File: src/rtl/ej32_pkg.sv
// Shared eJ32 types: stack op encoding, data unit type and stack depths.
package ej32_pkg;
  typedef enum logic [1:0] {
    sNOP  = 2'd0,
    sPUSH = 2'd1,
    sMOVE = 2'd2,
    sPOP  = 2'd3
  } stack_op;

  typedef logic [31:0] DU;

  localparam int DSTACK_DEPTH = 64;
  localparam int RSTACK_DEPTH = 32;
endpackage

File: src/rtl/ej32_stack_if.sv
// Stack control/status bundle. Pick port appears only with EJ32_STACK_PICK_EN.
interface ej32_stack_if import ej32_pkg::*; #(
  parameter int DW    = 32,
  parameter int DEPTH = 64
) ();
  localparam int CW = $clog2(DEPTH) + 1;

  stack_op       op;
  logic [DW-1:0] din;
  logic          clr_flags;
  logic [DW-1:0] tos;
  logic [DW-1:0] nos;
  logic [CW-1:0] cnt;
  logic          full;
  logic          empty;
  logic          ovf;
  logic          unf;
`ifdef EJ32_STACK_PICK_EN
  logic [CW-2:0] pick_idx;
  logic [DW-1:0] pick_data;
  logic          pick_oor;

  modport master (output op, din, clr_flags, pick_idx,
                  input  tos, nos, cnt, full, empty, ovf, unf, pick_data, pick_oor);
  modport slave  (input  op, din, clr_flags, pick_idx,
                  output tos, nos, cnt, full, empty, ovf, unf, pick_data, pick_oor);
`else
  modport master (output op, din, clr_flags,
                  input  tos, nos, cnt, full, empty, ovf, unf);
  modport slave  (input  op, din, clr_flags,
                  output tos, nos, cnt, full, empty, ovf, unf);
`endif
endinterface

File: src/rtl/ej32_stack_rf.sv
// Below-TOS storage: DEPTH-1 entries, one sync write, one async read
// (plus a second async read for picks under EJ32_STACK_PICK_EN).
module ej32_stack_rf #(
  parameter int DW    = 32,
  parameter int DEPTH = 64,
  localparam int AW   = $clog2(DEPTH)
) (
  input  logic          clk,
  input  logic          we,
  input  logic [AW-1:0] waddr,
  input  logic [DW-1:0] wdata,
  input  logic [AW-1:0] raddr,
  output logic [DW-1:0] rdata
`ifdef EJ32_STACK_PICK_EN
  ,
  input  logic [AW-1:0] praddr,
  output logic [DW-1:0] prdata
`endif
);
  logic [DW-1:0] mem [DEPTH-1];

  always_ff @(posedge clk) begin
    if (we) mem[waddr] <= wdata;
  end

  // The top address has no entry; callers gate it, this just keeps it defined.
  assign rdata = (raddr < AW'(DEPTH - 1)) ? mem[raddr] : '0;
`ifdef EJ32_STACK_PICK_EN
  assign prdata = (praddr < AW'(DEPTH - 1)) ? mem[praddr] : '0;
`endif
endmodule

File: src/rtl/ej32_stack.sv
// Parametrised eJ32 data/return stack: registered TOS over a register file,
// occupancy count and sticky ovf/unf. EJ32_STACK_PICK_EN adds a pick read port.
module ej32_stack import ej32_pkg::*; #(
  parameter int DW    = 32,
  parameter int DEPTH = 64
) (
  input logic        clk,
  input logic        rst,
  ej32_stack_if.slave bus
);
  localparam int CW = $clog2(DEPTH) + 1;
  localparam int AW = CW - 1;

  logic [DW-1:0] tos_q;
  logic [CW-1:0] cnt_q;
  logic          ovf_q, unf_q;
  logic          is_push, is_pop, is_move;
  logic          at_full, at_empty, has_nos, we;
  logic [AW-1:0] waddr, raddr;
  logic [DW-1:0] rdata, nos_v;

  assign is_push  = bus.op == sPUSH;
  assign is_pop   = bus.op == sPOP;
  assign is_move  = bus.op == sMOVE;
  assign at_full  = cnt_q == CW'(DEPTH);
  assign at_empty = cnt_q == '0;
  assign has_nos  = cnt_q >= CW'(2);

  // Old TOS sinks to mem[cnt-1]; NOS is read from mem[cnt-2] with pre-edge cnt.
  assign we    = is_push & ~at_full & ~at_empty;
  assign waddr = AW'(cnt_q - CW'(1));
  assign raddr = AW'(cnt_q - CW'(2));
  assign nos_v = has_nos ? rdata : '0;

`ifdef EJ32_STACK_PICK_EN
  logic [AW-1:0] paddr;
  logic [DW-1:0] prdata;

  assign paddr = AW'(cnt_q - CW'(1) - CW'(bus.pick_idx));
`endif

  ej32_stack_rf #(.DW(DW), .DEPTH(DEPTH)) u_rf (
    .clk    (clk),
    .we     (we),
    .waddr  (waddr),
    .wdata  (tos_q),
    .raddr  (raddr),
    .rdata  (rdata)
`ifdef EJ32_STACK_PICK_EN
    ,
    .praddr (paddr),
    .prdata (prdata)
`endif
  );

  always_ff @(posedge clk) begin
    if (rst) begin
      tos_q <= '0;
      cnt_q <= '0;
      ovf_q <= 1'b0;
      unf_q <= 1'b0;
    end else begin
      case (bus.op)
        sPUSH: if (!at_full) begin
          tos_q <= bus.din;
          cnt_q <= cnt_q + CW'(1);
        end
        sPOP: if (!at_empty) begin
          tos_q <= nos_v;
          cnt_q <= cnt_q - CW'(1);
        end
        sMOVE: tos_q <= bus.din;
        default: ;
      endcase
      // A fresh error in the clearing cycle still sets the flag.
      ovf_q <= (is_push & at_full) | (ovf_q & ~bus.clr_flags);
      unf_q <= ((is_pop | is_move) & at_empty) | (unf_q & ~bus.clr_flags);
    end
  end

  assign bus.tos   = tos_q;
  assign bus.nos   = nos_v;
  assign bus.cnt   = cnt_q;
  assign bus.full  = at_full;
  assign bus.empty = at_empty;
  assign bus.ovf   = ovf_q;
  assign bus.unf   = unf_q;

`ifdef EJ32_STACK_PICK_EN
  always_comb begin
    bus.pick_data = '0;
    bus.pick_oor  = 1'b0;
    if (bus.pick_idx == '0)
      bus.pick_data = tos_q;
    else if (CW'(bus.pick_idx) < cnt_q)
      bus.pick_data = prdata;
    else
      bus.pick_oor = 1'b1;
  end
`endif
endmodule

File: src/flat_wrapper.sv
// flat-port wrapper written by rule: the top's interface ports become plain ports
module ej32_stack_flat import ej32_pkg::*;
#(
  parameter int DW    = 32,
  parameter int DEPTH = 64
)
  (clk, rst, bus_op, bus_din, bus_clr_flags, bus_tos, bus_nos, bus_cnt, bus_full, bus_empty, bus_ovf, bus_unf);
  ej32_stack_if #(.DW(DW), .DEPTH(DEPTH)) bus_i ();
  input logic clk;
  input logic rst;
  input wire logic [$bits(bus_i.op)-1:0] bus_op;
  input wire logic [$bits(bus_i.din)-1:0] bus_din;
  input wire logic [$bits(bus_i.clr_flags)-1:0] bus_clr_flags;
  output wire logic [$bits(bus_i.tos)-1:0] bus_tos;
  output wire logic [$bits(bus_i.nos)-1:0] bus_nos;
  output wire logic [$bits(bus_i.cnt)-1:0] bus_cnt;
  output wire logic [$bits(bus_i.full)-1:0] bus_full;
  output wire logic [$bits(bus_i.empty)-1:0] bus_empty;
  output wire logic [$bits(bus_i.ovf)-1:0] bus_ovf;
  output wire logic [$bits(bus_i.unf)-1:0] bus_unf;
  assign bus_i.op = bus_op;
  assign bus_i.din = bus_din;
  assign bus_i.clr_flags = bus_clr_flags;
  assign bus_tos = bus_i.tos;
  assign bus_nos = bus_i.nos;
  assign bus_cnt = bus_i.cnt;
  assign bus_full = bus_i.full;
  assign bus_empty = bus_i.empty;
  assign bus_ovf = bus_i.ovf;
  assign bus_unf = bus_i.unf;
  ej32_stack #(.DW(DW), .DEPTH(DEPTH)) u_core (.clk(clk), .rst(rst), .bus(bus_i));
endmodule
File: config.mk
export PLATFORM = asap7
export DESIGN_NAME = ej32_stack_flat
export DESIGN_NICKNAME = d
export VERILOG_FILES = /design/src/rtl/ej32_pkg.sv /design/src/rtl/ej32_stack_if.sv /design/src/rtl/ej32_stack_rf.sv /design/src/rtl/ej32_stack.sv /design/src/flat_wrapper.sv
export SDC_FILE = /design/constraint.sdc
export NUM_CORES = 2
export LEC_CHECK = 0
export BUFFER_PORTS_ARGS = -buffer_cell BUFx2_ASAP7_75t_R
export CORE_UTILIZATION = 35
export CORNER = TC
export CTS_CLUSTER_SIZE = 25
export DETAILED_ROUTE_END_ITERATION = 8
export PLACE_DENSITY = 0.62
export SLEW_MARGIN = 20
export SYNTH_ARGS = -nofsm -noshare
export SYNTH_HDL_FRONTEND = slang
export SYNTH_SLANG_ARGS = --single-unit
File: constraint.sdc
# times in ps, capacitances in fF
create_clock -name clk -period 440 [get_ports clk]
set_input_delay 88 -clock clk [delete_from_list [all_inputs] [get_ports clk]]
set_output_delay 88 -clock clk [all_outputs]
set_load 5 [all_outputs]
== Word level (Yosys, flattened, before mapping) ==
Memory sizes are Yosys's and may differ from the RTL's.
Index checks and enable logic that the tools add are counted.

* Add/subtract/negate cells: 3
* $lt $le $gt $ge: 2
* Bitwise gates (word level): 12
* Eq/ne operators: 6
* Reduce and logical (&&, ||, !) cells: 5
* Mux-type cells: 10

{| class="wikitable"
|+ Operator list
! operator !! number
|-
| $mux W32 || 4
|-
| $pmux W32 S3 || 1
|-
| $mux W7 || 2
|-
| $pmux W7 S2 || 1
|-
| $add A7 B1 Y7 const B || 1
|-
| $eq A7 B7 Y1 const B || 1
|-
| $ge A7 B2 Y1 const B || 1
|-
| $logic_not A7 Y1 || 1
|-
| $sub A7 B1 Y7 const B || 1
|-
| $and A1 B1 Y1 || 6
|-
| $lt A6 B6 Y1 const B || 1
|-
| $reduce_and A3 Y1 || 2
|-
| $sub A6 B2 Y6 const B || 1
|-
| $eq A2 B2 Y1 const B || 2
|-
| $ne A2 B2 Y1 const B || 2
|-
| $not A1 Y1 || 3
|-
| $or A1 B1 Y1 || 3
|-
| $reduce_bool A3 Y1 || 1
|-
| $eq A2 B1 Y1 const B || 1
|-
| $mux W1 || 2
|-
| $reduce_bool A2 Y1 || 1
|}

* Memories kept: 1
* RAM bits: 2016
* Output and inout port bits: 75
* Word-level logic and storage cells: 43
* Register bits: 41

{| class="wikitable"
|+ Memories
! memory !! depth !! width !! read ports !! clocked after Yosys merged registers in !! wr ports !! line !! text
|-
| u_core.u_rf.mem || 63 || 32 || 1 || 0 || 1 || ej32_stack_rf.sv:20 || <nowiki>logic [DW-1:0] mem [DEPTH-1];</nowiki>
|}

== Logic depth before layout (Yosys ltp) ==
* Depth in word-level cells: 6
* Gate-level depth with buffers: 13
* Gate-level depth less buffers: 7

== Modules after synthesis ==
A second synthesis with hierarchy kept.

* Cell total of the unflattened synthesis: 10931
* Area total of the unflattened synthesis: 1386.062 um^2

{| class="wikitable"
|+ Modules (own cells, without submodules)
! module !! times used !! area an instance (um^2) !! cells an instance !! sequential area each (um^2)
|-
| ej32_stack_rf || 1 || 1338.852 || 10566 || 587.866
|-
| ej32_stack || 1 || 47.210 || 365 || 11.956
|}

== Worst setup path before layout ==
Ideal clock, no wire load.

* Kind: register -> output
* From: register u_core.cnt_q[2] (netlist: u_core.bus.cnt[2])
* To: output bus_nos[10]
* Setup slack: -4.0 ps
* Buffers on the path: 2
* Cell stages (with the launch flop): 9
* Data arrival time: 356.0 ps
* Data required time: 352.0 ps
* Path through: DFFHQNx1 > BUFx3 > AND3x1 > XNOR2x2 > NAND2x1 > BUFx2 > AND3x1 > OA222x2 > NOR2x1

* Cells in the longest elaborated chain, start to end: 4

{| class="wikitable"
|+ RTL lines
! what !! line !! text
|-
| start: declaration || ej32_stack.sv:15 || <nowiki>logic [CW-1:0] cnt_q;</nowiki>
|-
| start signal: assignment || ej32_stack.sv:66 || <nowiki>cnt_q <= cnt_q + CW'(1);</nowiki>
|-
| start signal: assignment || ej32_stack.sv:70 || <nowiki>cnt_q <= cnt_q - CW'(1);</nowiki>
|-
| $sub A6 B2 Y6 || ej32_stack.sv:32 || <nowiki>assign raddr = AW'(cnt_q - CW'(2));</nowiki>
|-
| $mem_v2 Z63 W32 or $lt A6 B6 Y1 (tied branches) || -- ||
|-
| $mux W32 || ej32_stack_rf.sv:27 || <nowiki>assign rdata = (raddr < AW'(DEPTH - 1)) ? mem[raddr] : '0;</nowiki>
|-
| $mux W32 * || ej32_stack.sv:33 || <nowiki>assign nos_v = has_nos ? rdata : '0;</nowiki>
|-
| end: declaration || flat_wrapper.sv:15 || <nowiki>output wire logic [$bits(bus_i.nos)-1:0] bus_nos;</nowiki>
|}

Mark *: on every way between the ends. The rest lies on a longest branch, timed or not.

== Worst setup path in the final report ==
* From: register u_core.cnt_q[1] (netlist: u_core.bus.cnt[1])
* To: output bus_nos[8]

The elaborated chain is that of the path after synthesis.

==> summary.md <==
| Metric | Value |
|---|---|
| Crit-path slowest cell | `DFFHQNx3` |
| Layout cell share with drive strength beyond 1 | `49.0%` |
| Slowest cell delay on critical path | `87 ps` |
| Tightest Pin Transition | `238 ps` |
| DRC | `0` |
| Drt total wl | `44900 um` |
| Seq/Total Area, Yosys | `42.8%` |
| Crit path max fanout | `15` |
| Placed insts | `11300` |
| I/O Pins | `112` |
| Leak Pwr | `1.72 uW` |
| Die area | `between 4000 and 5000 um2` |
| Complex-gate fraction of the synthesized area | `29.3%` |
| Top cells by count, synth | `2419 x OA21x2, 2057 x DFFHQNx1, 2027 x NAND2x1, 822 x BUFx2, 547 x AO21x1` |
| Setup Skew | `22.9 ps` |
| Initial Util | `35.1%` |
| First-pass GRT wire length | `between 60000 and 70000 um` |
| Simple-gate share of the synthesized area | `between 20% and 30%` |
| DR vias | `around 100k` |
| Max_slew headroom | `25.8%` |
| P_int | `13100 uW` |
| Period utilization | `154%` |
| Pwr Density | `11900 nW/um2` |
| Adder-cell area share of the yosys netlist | `0.290%` |
| Vias per inst | `9.03` |
| Data required time of the worst path | `352 ps` |
| Total power | `18600 uW` |
| Fin nets | `10900` |
| Hold Violations, Final | `0` |
| Clock power frac | `approximately 28%` |
| CTS tree | `done` |
| CTS Root Cell | `BUFx16f` |
| Cell row count | `approximately 230` |
| Routability cong. | `roughly 0.63` |
| Crit path DAT | `588 ps` |
| Synth warnings | `1` |
| Die width | `65.3 um` |
| Part of the power in registers | `40.5%` |
| Clock Sinks | `2057` |
| Num CTS Buffers | `116` |
| Worst Hold Class | `primary input to register` |
| Later-pin clock latency in the skew report | `138 ps` |
| XOR/XNOR Fraction of Synth Area | `less than 1%` |
| Max Cap Viol | `0` |
| Ys flop type | `DFFHQNx1` |
| DP HPWL | `30800 um` |
| H-tree levels | `3` |
| Flops & latches, synth | `2057` |
| Sw Pwr | `5490 uW` |
| Grt ovf | `0` |
| Slew Viols, Final | `0` |
| Post-Syn Area per Cell | `approximately 0.13 um2` |
| Failing checks | `negative setup slack` |
| M3 wire len | `between 20000 and 25000 um` |
| FMAX | `1480 MHz` |
| Longest Clk Path Bufs | `4` |
| CORE AREA | `approximately 4000 um2` |
| CP Cell Sequence | `AND2x4 -> BUFx24 -> OA211x2 -> AO21x1 -> OR3x1 -> AO21x2 -> AO221x1 -> AND2x2 -> BUFx6f` |
| Syn nets | `10500` |
| Share of the synthesized area in the top cell type | `42.8%` |
| Pre-antenna DRT Iters | `5` |
| Worst VDD drop | `5.46 mV` |
| Largest area contributor in the netlist | `DFFHQNx1` |
| Worst setup margin | `-236 ps` |
| I/O Buffers | `about 110` |
| Synthesized cell area | `between 1000 and 1500 um2` |
| Top post-synthesis cells by area | `DFFHQNx1 43%, OA21x2 18%, NAND2x1 13%, BUFx2 4.3%, AO21x1 3.4%` |
| Async SR Flop Fraction | `0%` |
| Area growth syn-to-layout | `11.5%` |
| M4 Wirelength | `roughly 6000 um` |
| Synth Instances | `between 10000 and 15000` |
| Tot GR Track Use | `a little under an eighth` |
| 1st-iter DRT viols | `2071` |
| Wl on M2 | `16300 um` |
| Number of global-route vias before repair | `about 87000` |
| Setup CP Type | `register to output pin` |
| Largest net degree at the start of global routing | `93` |
| Fin cells | `11600` |
| Min cycle time layout | `676 ps` |
| Chip height | `65.3 um` |
| Remaining antenna violation count | `0` |
| CP endpoint kind | `output pin` |
| CP Launch Type | `register` |
| Switching part of the total | `29.5%` |
| Main combinational cell family by area after synthesis | `compound AO/OA/AOI/OAI gates` |
| Yosys cell types | `45` |
| Clock transition at path regs | `17 ps` |
| Count leader, synth | `OA21x2` |
| Outcome | `finished, violations left` |
| Routed len/inst | `3.86 um` |
| # setup viols final | `about 1700` |
| Combinational Power Share | `31.4%` |
| RSZ-0062 raised after global routing | `true` |
| Number of diodes | `0` |
final timing paths:
path,start,end,slack (ps),cells after the start
worst max register to register,u_core.bus.cnt[1]$_SDFFE_PP0P_,u_core.u_rf.mem[61][19]$_DFFE_PP_,-53,13
worst min register to register,u_core.u_rf.mem[26][31]$_DFFE_PP_,u_core.u_rf.mem[26][31]$_DFFE_PP_,52,1
worst max-delay path,u_core.bus.cnt[1]$_SDFFE_PP0P_,bus_nos[8],-236,9
worst min-delay path,bus_din[11],u_core.bus.tos[11]$_SDFFE_PP0P_,31,6
cells by family after synthesis:
logic type,after synthesis
xor gates and xnor gates,13
and+or+nand+nor,3207
adders and majority gates,31
buffers and inverters,1330
AOI/OAI and AO/OA,3856
DFF,2057
worst max-delay path: cells and delay by family, from the launching register on:
kind / cells / cell delay, ps
simple gates: 3 / 102
compound gates: 4 / 176
flops: 1 / 87
buf+inv: 2 / 49
cells in the final DEF (no fill, tap or decap), types with 95 or more instances in the layout:
cell	count
AND2x2	457
AO21x1	541
AO22x1	100
BUFx12f	95
BUFx2	110
BUFx24	125
BUFx3	612
BUFx6f	387
DFFHQNx1	2054
INVx1	224
NAND2x1	2018
OA211x2	376
OA21x2	2419
OA22x2	125
OR2x2	232
OR3x1	153
OR4x1	121
state kept, by name, summed over array words and instances, names as in the netlist:
signal and flops:
u_core.u_rf.mem 2016, u_core.bus.cnt 7, u_core.bus.tos 32, u_core.bus.ovf 1, u_core.bus.unf 1
what timing repair did:
action | CTS | global route
hold endpoints to repair | 20 | 0
setup buffers | 44 | 53
endpoints found under the setup margin | 1691 | 1865
hold buffers | 25 | 0
pin swaps | 59 | 77
resized for setup | 200 | 215
gates cloned | 14 | 29
through the flow:
step                      setup WS, ps  instance area (um2)  hold WS (ps)  util [%]  setup TNS (ps)
after CTS                         -231                 1540          1.15      38.7          -17222
after global placement           -97.1                 1460          51.8      36.6          -29379
after global routing              -249                 1560          18.7      39.1          -36665
final                             -236                 1560          30.9      39.1          -36722
after floorplan                   1.53                 1400          50.6         -               0
after detailed placement         -99.2                 1460          52.4      36.6          -29382
layer usage:
layer | up-vias | global-route usage, % | share of wire [%]
M6 | 6 | 0 | 0.036
M1 | 36300 | - | -
M4 | 728 | 4.15 | 14
M7 | - | 0 | 0.011
M5 | 20 | 2.33 | 3.0
M3 | 7985 | 23.9 | 47
M2 | 59900 | 27.8 | 36
power groups by stage:
stage	registers (uW)	logic, uW	clock network (uW)
floorplan	7620	4030	0
global placement	7710	5350	0
detailed placement	7710	5370	0
CTS	7540	5570	5210
global route	7570	5990	5370
finish	7540	5830	5220
cell type report:
class | instances | area [um2]
flip-flops and latches | 2057 | 600
fillers | 17500 | 2430
clock inverters | 32 | 3.35
multi-input cells | 7108 | 706
well taps | 704 | 20.5
repair buffers | 1286 | 160
repair inverters | 1 | 0.0875
inverters | 261 | 12.2
clock buffers | 177 | 61.5
Power figures use the tool's default switching activity.
